`src/rtl/onehot_demux8.sv`:
```
// onehot_demux8 -- registered 1:8 demultiplexer with per-lane holding registers.
//
// One K-bit word plus an 8-bit one-hot select is taken over a valid/ready
// handshake and written into the one-entry holding register of the selected
// lane. Each lane presents its word on its own valid/ready output handshake.
// Words carrying a zero or multi-hot select are always consumed, never
// written to a lane, flagged on sel_err for one cycle and counted.
//
// Handshake rule (both sides): a word moves on a rising clock edge where
// valid and ready are both high; ready never depends on the valid of the
// same interface; a producer may change or withdraw its word while ready is
// low, and nothing is stored until the transfer edge.
//
// Ports:
//   clk        rising-edge clock
//   rst_n      asynchronous active-low reset
//   in_valid   input word present
//   in_ready   input word is accepted this cycle (combinational)
//   in_data    K-bit input word
//   in_sel     one-hot destination lane, bit i selects lane i
//   out_valid  bit i: lane i holds a word
//   out_ready  bit i: consumer of lane i takes the word this cycle
//   out_data   lane i on bits [i*K +: K]; holds last value after drain
//   sel_err    one-cycle registered pulse after a malformed select is dropped
//   err_count  saturating count of dropped words
module onehot_demux8 #(
    parameter int K    = 8,
    parameter int ERRW = 8
) (
    input  logic             clk,
    input  logic             rst_n,
    input  logic             in_valid,
    output logic             in_ready,
    input  logic [K-1:0]     in_data,
    input  logic [7:0]       in_sel,
    output logic [7:0]       out_valid,
    input  logic [7:0]       out_ready,
    output logic [8*K-1:0]   out_data,
    output logic             sel_err,
    output logic [ERRW-1:0]  err_count
);

    logic [7:0]      full_q, full_d;
    logic [K-1:0]    data_q [8];
    logic [K-1:0]    data_d [8];
    logic            sel_err_q, sel_err_d;
    logic [ERRW-1:0] err_q, err_d;

    logic       sel_zero;
    logic       sel_multi;
    logic       onehot;
    logic       bad;
    logic [7:0] lane_open;
    logic       target_open;
    logic [7:0] wr_en;

    // x & (x-1) clears the lowest set bit; anything left means two or more bits.
    assign sel_zero  = (in_sel == 8'h00);
    assign sel_multi = ((in_sel & (in_sel - 8'd1)) != 8'h00);
    assign onehot    = !sel_zero && !sel_multi;
    assign bad       = in_valid && !onehot;

    // A lane can take a word if it is empty or is being drained on this edge.
    // With a one-hot select the AND/OR picks exactly the target lane's bit.
    assign lane_open   = ~full_q | out_ready;
    assign target_open = |(in_sel & lane_open);

    // Malformed selects are always swallowed, so ready is only gated for
    // well-formed ones.
    assign in_ready = onehot ? target_open : 1'b1;

    always_comb begin
        wr_en     = 8'h00;
        full_d    = full_q;
        sel_err_d = 1'b0;
        err_d     = err_q;
        for (int i = 0; i < 8; i++) begin
            data_d[i] = data_q[i];
        end

        if (in_valid && in_ready && onehot) begin
            wr_en = in_sel;
        end

        // Drain first, then refill: a lane drained and written on the same
        // edge stays full with the new word.
        full_d = (full_q & ~out_ready) | wr_en;

        for (int i = 0; i < 8; i++) begin
            if (wr_en[i]) begin
                data_d[i] = in_data;
            end
        end

        sel_err_d = bad;
        if (bad && (err_q != {ERRW{1'b1}})) begin
            err_d = err_q + ERRW'(1);
        end
    end

    always_ff @(posedge clk or negedge rst_n) begin
        if (!rst_n) begin
            full_q    <= 8'h00;
            sel_err_q <= 1'b0;
            err_q     <= '0;
            for (int i = 0; i < 8; i++) begin
                data_q[i] <= '0;
            end
        end else begin
            full_q    <= full_d;
            sel_err_q <= sel_err_d;
            err_q     <= err_d;
            for (int i = 0; i < 8; i++) begin
                data_q[i] <= data_d[i];
            end
        end
    end

    assign out_valid = full_q;
    assign sel_err   = sel_err_q;
    assign err_count = err_q;

    for (genvar g = 0; g < 8; g++) begin : g_lane
        assign out_data[g*K +: K] = data_q[g];
    end

endmodule
```
`config.mk`:
```
export PLATFORM = ihp-sg13g2
export DESIGN_NAME = onehot_demux8
export DESIGN_NICKNAME = d
export VERILOG_FILES = /design/src/rtl/onehot_demux8.sv
export SDC_FILE = /design/constraint.sdc
export NUM_CORES = 1
export LEC_CHECK = 0
export BUFFER_PORTS_ARGS = -buffer_cell sg13g2_buf_2
export CAP_MARGIN = 20
export CORE_AREA = 17 17 124 127
export CTS_CLUSTER_SIZE = 6
export DETAILED_ROUTE_END_ITERATION = 16
export DIE_AREA = 0 0 141 144
export PLACE_DENSITY = 0.84
export SYNTH_ARGS = -nofsm -noshare
export SYNTH_HDL_FRONTEND = slang
export SYNTH_SLANG_ARGS = --single-unit
```
`constraint.sdc`:
```
create_clock -name clk -period 4 [get_ports clk]
set_clock_uncertainty 0.1 [all_clocks]
set_input_delay 0.8 -clock clk [delete_from_list [all_inputs] [get_ports clk]]
set_output_delay 0.8 -clock clk [all_outputs]
set_load 0.05 [all_outputs]
```
# [After elaboration in Yosys (flattened, before gate mapping)]
# Index checks and enable logic that the tools add are counted.
[classes] n_addsub=2 mul=0 n_div=0 magnitude_cmp=0 n_eq_ne=1 n_shift=0 muxes=2 bitwise=7 n_reduce_logical=11
[ops] cell="bitwise AND 8 bit" count=3
[ops] cell="NOT 8 bit" count=2
[ops] cell="bitwise OR 8 bit" count=2
[ops] cell="adder 8 x 1 -> 8 bit, second input constant" count=1
[ops] cell="zero test 8 bit" count=1
[ops] cell="2-to-1 mux 8 bit" count=1
[ops] cell="inequality test 8 bit, second input constant" count=1
[ops] cell="nonzero test 8 bit" count=1
[ops] cell="OR reduction 8 bit" count=1
[ops] cell="subtractor 8 x 1 -> 8 bit, second input constant" count=1
[ops] cell="logical AND 1 bit" count=5
[ops] cell="zero test 1 bit" count=3
[ops] cell="2-to-1 mux 1 bit" count=1
[totals] ff_bits=81 latchBits=0 ram_bits=0 rom_bits=0 inputBits=27 wordCells=34 memories=0

# [Longest topological paths before layout]
# Gate-level depths: netlist (run 1).
[depth] ltp_word=10 mapped_depth=7

# [Least setup slack after synthesis (run 1)]
# Ideal clock, no wire load.
[synth_path] kind="input to output" start="input in_sel[3]" end="output in_ready" arrival_time_ps=1796 required_ps=3100 setup_slack_ps=1304 path_stages=7 path_buffers=2 cell_sequence="or4_1 -> nor4_1 -> a221oi_1 -> buf_4 -> buf_1 -> nor2_1 -> nand2_1"
[synth_via] elab_chain_cells=6 word_cells_on_any_way=10
[synth_lines] element="start, declared" line="35" rtl="input logic [7:0] in_sel,"
[synth_lines] element="subtractor 8 x 1 -> 8 bit" line="59" rtl="assign sel_multi = ((in_sel & (in_sel - 8'd1)) != 8'h00);"
[synth_lines] element="bitwise AND 8 bit" line="59"
[synth_lines] element="nonzero test 8 bit" line="59"
[synth_lines] element="zero test 1 bit" line="60" rtl="assign onehot = !sel_zero && !sel_multi;"
[synth_lines] element="logical AND 1 bit" line="60"
[synth_lines] element="2-to-1 mux 1 bit (*)" line="70" rtl="assign in_ready = onehot ? target_open : 1'b1;"
[synth_lines] element="end, declared" line="33" rtl="output logic in_ready,"
# Mark *: on every way between the ends. The rest lies on a longest branch, timed or not.

# [Worst setup path in the final report (run 1)]
# Ends and elaborated chain as after synthesis.

==> results of run 1 <==
## worst register-to-register path: cells and delay by family, from the launching register on
kind,cells,stage delay (ps)
flip-flops,1,190
AND/OR/NAND/NOR,3,500
AO/OA/AOI/OAI,1,120
buffers and inverters,2,440
multiplexers,1,230
## state kept, by name, indices dropped and copies added (netlist names)
signal,cells
sel_err,1
out_valid,8
err_count,8
out_data,64
## Yosys cell counts (all sizes together)
master / n
a21o: 1
a22oi: 4
nand3: 5
nand2: 21
and2: 3
buf: 13
inv: 5
nor3: 2
nand3b: 4
dfrbpq: 81
and3: 5
mux2: 67
nor2b: 3
or2: 3
a21oi: 7
o21ai: 11
a221oi: 1
and4: 2
nand2b: 9
nor4: 3
or4: 8
nor2: 6
or3: 1
## cells by family after synthesis
family,count (synthesis)
flops,81
simple gates,75
mux,67
buf+inv,18
compound gates,24
## cell type report
| class | instances | share of cell area |
|---|---|---|
| multi-input cells | 166 | 0.2791 |
| clock inverters | 15 | 0.01041 |
| inverters | 5 | 0.003471 |
| clock buffers | 17 | 0.04999 |
| flip-flops and latches | 81 | 0.5061 |
| repair buffers | 136 | 0.1509 |
## worst min-delay path by stage
| stage | from | to | slack, ps |
|---|---|---|---|
| 2_1_floorplan | out_valid[3] | out_valid[3] | 330 |
| 3_3_place_gp | out_valid[1] | out_valid[1] | 200 |
| 3_5_place_dp | out_data[32] | out_data[32] | 210 |
| 4_1_cts | out_data[32] | out_data[32] | 220 |
| 5_1_grt | out_data[12] | out_data[12] | 230 |
| 6_report | out_data[49] | out_data[49] | 220 |
## layer usage
| metal | global-route usage | vias to the layer above | share of wire |
|---|---|---|---|
| Metal4 | 0 | 2 | 0.020 |
| Metal2 | 0.2312 | 1250 | 0.53 |
| Metal5 | 0 | - | 0.00046 |
| Metal1 | - | 1306 | - |
| Metal3 | 0.1379 | 54 | 0.45 |
## power by group
group / switching [mW] / internal, mW / total, mW
Clock: 0.216 / 0.313 / 0.529
Sequential: 0.0574 / 1.26 / 1.32
Combinational: 0.301 / 0.142 / 0.443
Total: 0.574 / 1.72 / 2.29
## stage by stage
stage	cells	power, mW	utilization	cell area [um2]	worst slack [ps]
floorplan	265	1.612	-	6285	1304
global placement	388	1.764	0.6532	7366	1493
detailed placement	388	1.774	0.6532	7366	1445
CTS	420	2.302	0.6951	7840	1441
global route	420	2.368	0.6951	7840	1378
finish	420	2.291	0.6951	7840	1448
## layout by cell type (no fill, tap or decap), types with 4 or more instances in the layout
master / instances
mux2_1: 67
o21ai_1: 11
nand2b_1: 9
a21oi_1: 7
buf_1: 28
nand3_1: 5
or4_1: 8
buf_8: 16
nand3b_1: 4
buf_2: 108
nand2_1: 21
nor2_1: 6
a22oi_1: 4
and3_1: 5
dfrbpq_1: 81
inv_1: 20
==> qor.yml, run 1 <==
power:
  leakage_nw: 268.3
  power.density_nw_per_um2: 292.3
  irDropWorstVdd_mv: 1.876
cts:
  cts_buffers: 17
  cts_tree: "built"
  cts_setup_buffers: 0
  hold_buffers: 0
  cts_root_buf: "buf_4"
  h-tree-depth: 4
  cts.repair.resized: 0
  clock_latency_ps: 330
  cts.reportedPaths.clkPinSlew_ps: 30
  cts_num_sinks: 81
  clk_path_buf_depth: 2
critical_path:
  r2r_end: "out_data[25]"
  cp.buffers_inverters: 2
  crit_arrival_ps: 1650
  crit_path_frequent_cell: "buf_2"
  critPathRequiredTime_ps: 3100
  endpoint: "in_ready"
  cp.depth: 7
  critical_path.cell_chain: "buf_2, or4_1, nor4_1, a221oi_1, nor2_1, nand2_1, buf_2"
  r2r_start: "out_valid[2]"
  end_kind: "output pin"
  max_stage_delay_ps: 240
  r2r_setup_slack_ps: 2300
  crit_family: "simple AND/OR/NAND/NOR gates"
  crit_type: "in2out"
  crit_path_start_kind: "input pin"
  slowest_stage: "or4_1"
  cp_max_fo: 6
  ff2ff_path_depth: 7
  crit_start: "in_sel[3]"
status:
  failed_checks: "fanout limit"
  status: "finished with violations"
die:
  taps: 0
  die_w_um: 141
  die-height_um: 144
  core-area_um2: 11280
  row_count: 28
  num_io_pins: 109
  initial_utilization: 0.5573
  dieArea_um2: 20300
sta:
  rsz0062_at_grt: "false"
  slew_headroom: 0.8833
  worst_pin_slew_ps: 292.7
  drv_fanout: 1
  drv_slew: 0
  fin_crit_ps: 2552
  fmax_ghz: 0.3919
  setup_viol: 0
  setup_tns_ps: 0
  finalHoldViolCount: 0
  hold_slack_ps: 217.0
  final.period_utilization: 0.6380
placement:
  gp_congestion: 0.5137
  io_buffers: 108
  place.detailed.hpwl_mm: 10.05
synth:
  yosysTopAreaCell: "dfrbpq_1"
  synthXorXnorAreaFrac: 0
  yosys.area_share.simple: 0.1175
  synthMuxAreaShare: 0.1934
  syn_area_um2: 6285
  synth_comb_area_leader: "multiplexers"
  synth_top_area_frac: 0.6314
  ys_types: 25
  synth.area.top_cells: "dfrbpq_1 63%, mux2_1 19%, nand2_1 2.4%"
  synth-compound-area-share: 0.03722
  syn_avg_cell_area_um2: 23.72
  synthCells: 265
  ys_ff_latch: 81
  ys_warn_count: 1
  syn-num-nets: 292
  ys_seq_area_frac: 0.6314
layout:
  multi_input_area_um2: 2188
  syn2layout_area_growth_pct: 24.74
  nNetsFinal: 434
  fillers: 522
  regArea_um2: 3968
  drive_gt1_frac: 0.3000
  antenna_cells: 0
worst_hold_path:
  whs_path_depth: 1
  hp-class: "reg2reg"
drt:
  wire_per_inst_um: 31.24
  dr_wl_metal4_um: 259
  dr_total_vias: 2612
  dr.first_iter.drc_count: 198
  routed_wl_mm: 13.12
  wl_metal3_mm: 5.913
  drtAntennaViolNets: 0
  wl_metal2_mm: 6.940
  firstDrtPassIters: 4
  viasPerCell: 6.219
  drcViolationCount: 0
job:
  max-cap-violations: 0
global_route:
  grt_use_total: 0.08998
  grt_max_degree: 17
  grt_pass1_wl_mm: 20.22
  antenna_found_initial: 0
  grt_overflow: 0
  grt_pass1_vias: 2716
Note: power is estimated with default switching activity, not from simulation.
==> inputs of run 2 (changes only) <==
- ABC_AREA: unset -> 1
- CORE_AREA: 17 17 124 127 -> 17 17 142 145
- DIE_AREA: 0 0 141 144 -> 0 0 159 162
- PLACE_DENSITY: 0.84 -> 0.75
- clock period: 4 -> 2.3 ns (I/O delays scaled with it)
==> run 2 against run 1 <==
  * The run still ends with fanout limit unresolved
  * Final area grew 13%
  * Core utilization shrank 12 points
  * Sequential power grew 67%
==> qor.yml, run 2 <==
synth:
  synthCells: 413
  ys_seq_area_frac: 0.5285
  ys.flop_type: "dfrbpq_1"
  yosysTopAreaCell: "dfrbpq_1"
  ys_ff_latch: 81
  synth.area.top_cells: "dfrbpq_1 53%, nand2_2 19%, nand4_1 10%"
  syn-num-nets: 440
  syn_area_um2: 7508
  synth_top_area_frac: 0.5285
  ys_types: 21
  syn_avg_cell_area_um2: 18.18
  yosysMostFrequentCell: "nand2_2"
  ys_warn_count: 1
  synthTopCellsByCount: "129 x nand2_2, 81 x dfrbpq_1, 72 x nand4_1, 31 x nand2_1, 17 x buf_4"
cts:
  cts.reportedPaths.clkPinSlew_ps: 40
  cts.repair.resized: 0
  h-tree-depth: 4
  cts_root_buf: "buf_4"
  clock_latency_ps: 340
  cts_buffers: 17
  cts_setup_buffers: 0
  clk_path_buf_depth: 2
  cts_num_sinks: 81
  cts_tree: "built"
  hold_buffers: 0
critical_path:
  crit_start: "in_sel[0]"
  cp_max_fo: 7
  r2r_start: "err_count[0]"
  endpoint: "in_ready"
  end_kind: "output pin"
  r2r_setup_slack_ps: 600
  crit_arrival_ps: 1440
  r2r_end: "err_count[2]"
  critPathRequiredTime_ps: 1740
  ff2ff_path_depth: 8
  crit_path_start_kind: "input pin"
  crit_type: "in2out"
sta:
  drv_slew: 0
  rsz0062_at_grt: "false"
  setup_viol: 0
  final.period_utilization: 0.8710
  setup_tns_ps: 0
  finalHoldViolCount: 0
  fmax_ghz: 0.4992
  drv_fanout: 1
  slew_headroom: 0.8875
  worst_pin_slew_ps: 282.2
  fin_crit_ps: 2003
drt:
  wl_metal3_mm: 7.028
  viasPerCell: 5.936
  dr_total_vias: 3413
  wl_metal2_mm: 8.357
  dr.first_iter.drc_count: 187
  wire_per_inst_um: 28.00
  firstDrtPassIters: 4
  dr_wl_metal4_um: 714
  topRoutingLayerUsed: "Metal4"
  drtAntennaViolNets: 0
  drcViolationCount: 0
  routed_wl_mm: 16.10
power:
  irDropWorstVdd_mv: 9.298
  leakage_nw: 465.7
  power.density_nw_per_um2: 425.2
placement:
  gp_congestion: 0.5115
  place.detailed.hpwl_mm: 12.36
  placed_area_um2: 8377
  io_buffers: 108
layout:
  layout_commonest_cell: "nand2_2"
  largest_reg_flops: 64
  syn2layout_area_growth_pct: 17.88
  layout_common_cells: "129 x nand2_2, 112 x buf_2, 81 x dfrbpq_1, 72 x nand4_1, 51 x buf_1"
  fin_util: 0.5707
  antenna_cells: 0
  drive_gt1_frac: 0.4557
  finalInstanceArea_um2: 8851
  nNetsFinal: 589
global_route:
  grt_use_total: 0.08527
  grt_overflow: 0
  grt_pass1_wl_mm: 24.46
  grt_max_degree: 17
  grt_pass1_vias: 3429
  antenna_found_initial: 0
job:
  max-cap-violations: 0
worst_hold_path:
  worstHoldStart: "out_ready[1]"
  hp-class: "in2reg"
status:
  failed_checks: "fanout limit"
  status: "finished with violations"
die:
  dieArea_um2: 25760
  core-area_um2: 15510
  row_count: 33
  die-height_um: 162
  initial_utilization: 0.4841
  die_w_um: 159
  taps: 0
  num_io_pins: 109
[run 2: cell types whose count changed after synthesis, moves of 5 or more]
| cell | before | now |
|---|---|---|
| a21oi_1 | 7 | 1 |
| and3_1 | 5 | 0 |
| buf_1 | 12 | 3 |
| buf_4 | 1 | 17 |
| buf_8 | 0 | 9 |
| inv_1 | 5 | 11 |
| mux2_1 | 67 | 0 |
| nand2_1 | 21 | 31 |
| nand2_2 | 0 | 129 |
| nand3_1 | 5 | 14 |
| nand4_1 | 0 | 72 |
| or4_1 | 8 | 0 |
[run 2: through the flow]
stage | setup WS, ps | hold slack (ps) | cells | total power, mW
final | 296.8 | 181.2 | 575 | 3.763
after global routing | 176.8 | 151.4 | 575 | 3.891
after CTS | 300.1 | 161.5 | 575 | 3.794
after detailed placement | 259.8 | 181.6 | 543 | 2.858
after global placement | 324.7 | 176.4 | 543 | 2.840
after floorplan | 285.4 | 312.9 | 413 | 2.635
[run 2: final cells by class]
type | count | area, um2
inverters | 11 | 59.88
flip-flops and latches | 81 | 3968
repair buffers | 163 | 1386
multi-input cells | 288 | 2963
fillers | 868 | 6657
clock buffers | 17 | 391.9
clock inverters | 15 | 81.65
[run 2: logic make-up (layout without fill, tap and decap cells)]
| logic type | Yosys count | after routing | share of synthesized area |
|---|---|---|---|
| flops | 81 | 81 | 0.5285 |
| simple gates | 266 | 266 | 0.3623 |
| buf+inv | 44 | 206 | 0.07685 |
| compound gates | 15 | 15 | 0.01885 |
| xor+xnor | 7 | 7 | 0.01353 |
[run 2: layer usage]
layer | vias up | GRT usage
Metal5 | - | 0
Metal4 | 0 | 0
Metal3 | 103 | 0.1303
Metal2 | 1536 | 0.2228
Metal1 | 1774 | -
[run 2: how the worst min path moves through the flow]
stage,to,slack [ps],cells past startpoint
floorplan,out_data[23],310,2
global placement,out_data[36],180,2
detailed placement,out_data[38],180,2
CTS,out_valid[1],160,2
global route,out_valid[7],150,2
finish,out_valid[1],180,2
[run 2: report_power, final]
group          switching, mW  internal (mW)
Clock                  0.388          0.544
Combinational          0.438          0.196
Sequential            0.0817           2.11
[run 2: worst max-delay path: stages]
cell and delay [ps]:
buf_2 90, nor2_2 90, nand3_1 160, nand2_1 80
nand3_1 110, nor2_2 130, nand3_1 140, buf_2 170
==> inputs of run 3 (changes only) <==
- ABC_AREA: 1 -> unset
- CORE_AREA: 17 17 142 145 -> 17 17 134 137
- DIE_AREA: 0 0 159 162 -> 0 0 151 154
==> run 3 against run 2 <==
  * The flow still finishes with violations (fanout limit)
  * Final cell count fell by 26%
  * First-iteration DRC count shrank 50%
  * Clock power decreased by 2.9%
  * Count of clock-buffer cells in the layout is the same
  * Maximum frequency increased by 6.7%
  * Hold slack better by 35 ps
  * Worst setup slack better by 130 ps
  * Routed wire length fell by 19%
  * Via count shrank 27%
  * Flip-flop and latch count did not move
==> qor.yml, run 3 (synthesized netlist as in run 1, its figures left out) <==
status:
  status: "finished with violations"
  failed_checks: "fanout limit"
die:
  num_io_pins: 109
  taps: 0
  initial_utilization: 0.4598
  dieArea_um2: 23250
  core-area_um2: 13670
  row_count: 31
  die-height_um: 154
  die_w_um: 151
global_route:
  grt_max_degree: 17
  grt_use_total: 0.07630
  grt_pass1_vias: 2643
  grt_overflow: 0
  grt_pass1_wl_mm: 19.68
  antenna_found_initial: 0
layout:
  fillers: 714
  finalInstanceArea_um2: 7902
  regArea_um2: 3968
  nNetsFinal: 438
  largest_reg_flops: 64
  drive_gt1_frac: 0.3066
  multi_input_area_um2: 2188
  antenna_cells: 0
  syn2layout_area_growth_pct: 25.72
  layout_commonest_cell: "buf_2"
  layout_common_cells: "109 x buf_2, 81 x dfrbpq_1, 67 x mux2_1, 28 x buf_1, 21 x nand2_1"
drt:
  firstDrtPassIters: 4
  dr.first_iter.drc_count: 94
  drtAntennaViolNets: 0
  dr_total_vias: 2488
  drcViolationCount: 0
  viasPerCell: 5.868
  wire_per_inst_um: 30.73
  routed_wl_mm: 13.03
placement:
  gp_congestion: 0.5371
  dp_slack_ps: 214.1
  placed_area_um2: 7428
  io_buffers: 108
  place.detailed.hpwl_mm: 10.44
cts:
  cts_num_sinks: 81
  clk_path_buf_depth: 2
  hold_buffers: 0
  cts_buffers: 17
  cts.repair.resized: 0
  clock_latency_ps: 330
  cts_tree: "built"
  cts.reportedPaths.clkPinSlew_ps: 30
  cts_root_buf: "buf_4"
  cts_setup_buffers: 0
  h-tree-depth: 4
sta:
  final.period_utilization: 0.8159
  fin_ws_ps: 423.3
  drv_slew: 0
  rsz0062_at_grt: "false"
  finalHoldViolCount: 0
  slew_headroom: 0.9047
  setup_viol: 0
  setup_tns_ps: 0
  fin_crit_ps: 1877
  worst_pin_slew_ps: 239.1
  drv_fanout: 1
  fmax_ghz: 0.5329
job:
  max-cap-violations: 0
critical_path:
  end_kind: "output pin"
  crit_type: "in2out"
  critPathRequiredTime_ps: 1740
  crit_arrival_ps: 1320
  crit_path_start_kind: "input pin"
  cp_max_fo: 6
worst_hold_path:
  hp-class: "reg2reg"
power:
  power.density_nw_per_um2: 502.1
  leakage_nw: 413.7
  irDropWorstVdd_mv: 6.695
run 3: cell count changes in the layout (fill, tap and decap cells not counted), sizes merged, moves of 6 or more:
cell | before | now
or4 | 0 | 8
inv | 26 | 20
nand2 | 160 | 21
nand4 | 72 | 0
mux2 | 0 | 67
buf | 180 | 157
nand3 | 14 | 5
run 3: worst paths after layout:
check	from	endpoint	slack [ps]	cells past startpoint
min in group asynchronous	rst_n	out_data[53]	250	1
max	in_sel[3]	in_ready	420	7
min	out_data[7]	out_data[7]	220	1
max reg2reg	out_valid[5]	out_data[44]	720	7
min reg2reg	out_data[7]	out_data[7]	220	1
max in group asynchronous	rst_n	out_data[60]	1270	3
run 3: final cells by class:
class / instances / share of cell area
clock buffers: 17 / 0.04960
inverters: 5 / 0.003444
multi-input cells: 166 / 0.2769
repair buffers: 140 / 0.1575
clock inverters: 15 / 0.01033
flip-flops and latches: 81 / 0.5022
run 3: stage by stage:
step           cells  hold WS (ps)  utilization  total power, mW
6_report         424         215.8       0.5781            3.967
5_1_grt          424         227.6       0.5781            4.107
4_1_cts          424         219.2       0.5781            3.991
3_5_place_dp     392         209.0       0.5435            3.091
3_3_place_gp     392         208.7       0.5435            3.076
2_1_floorplan    265         330.4            -            2.804
run 3: report_power, final:
part           internal [mW]  total [mW]  switching (mW)
clock network          0.543       0.905           0.361
registers               2.20        2.30           0.101
logic                  0.248       0.766           0.517
run 3: critical path, cell delays in order:
cell and delay, ps:
buf_2 90, or4_1 240, o21ai_1 120, a221oi_1 130
nor2_1 80, nand2_1 60, buf_2 140
run 3: routing by layer:
metal / wire length (um) / track usage / vias to the layer above
Metal1: - / - / 1315
Metal2: 6552 / 0.1783 / 1137
Metal3: 6336 / 0.1309 / 36
Metal4: 141 / 0 / 0
Metal5: 0 / 0 / -
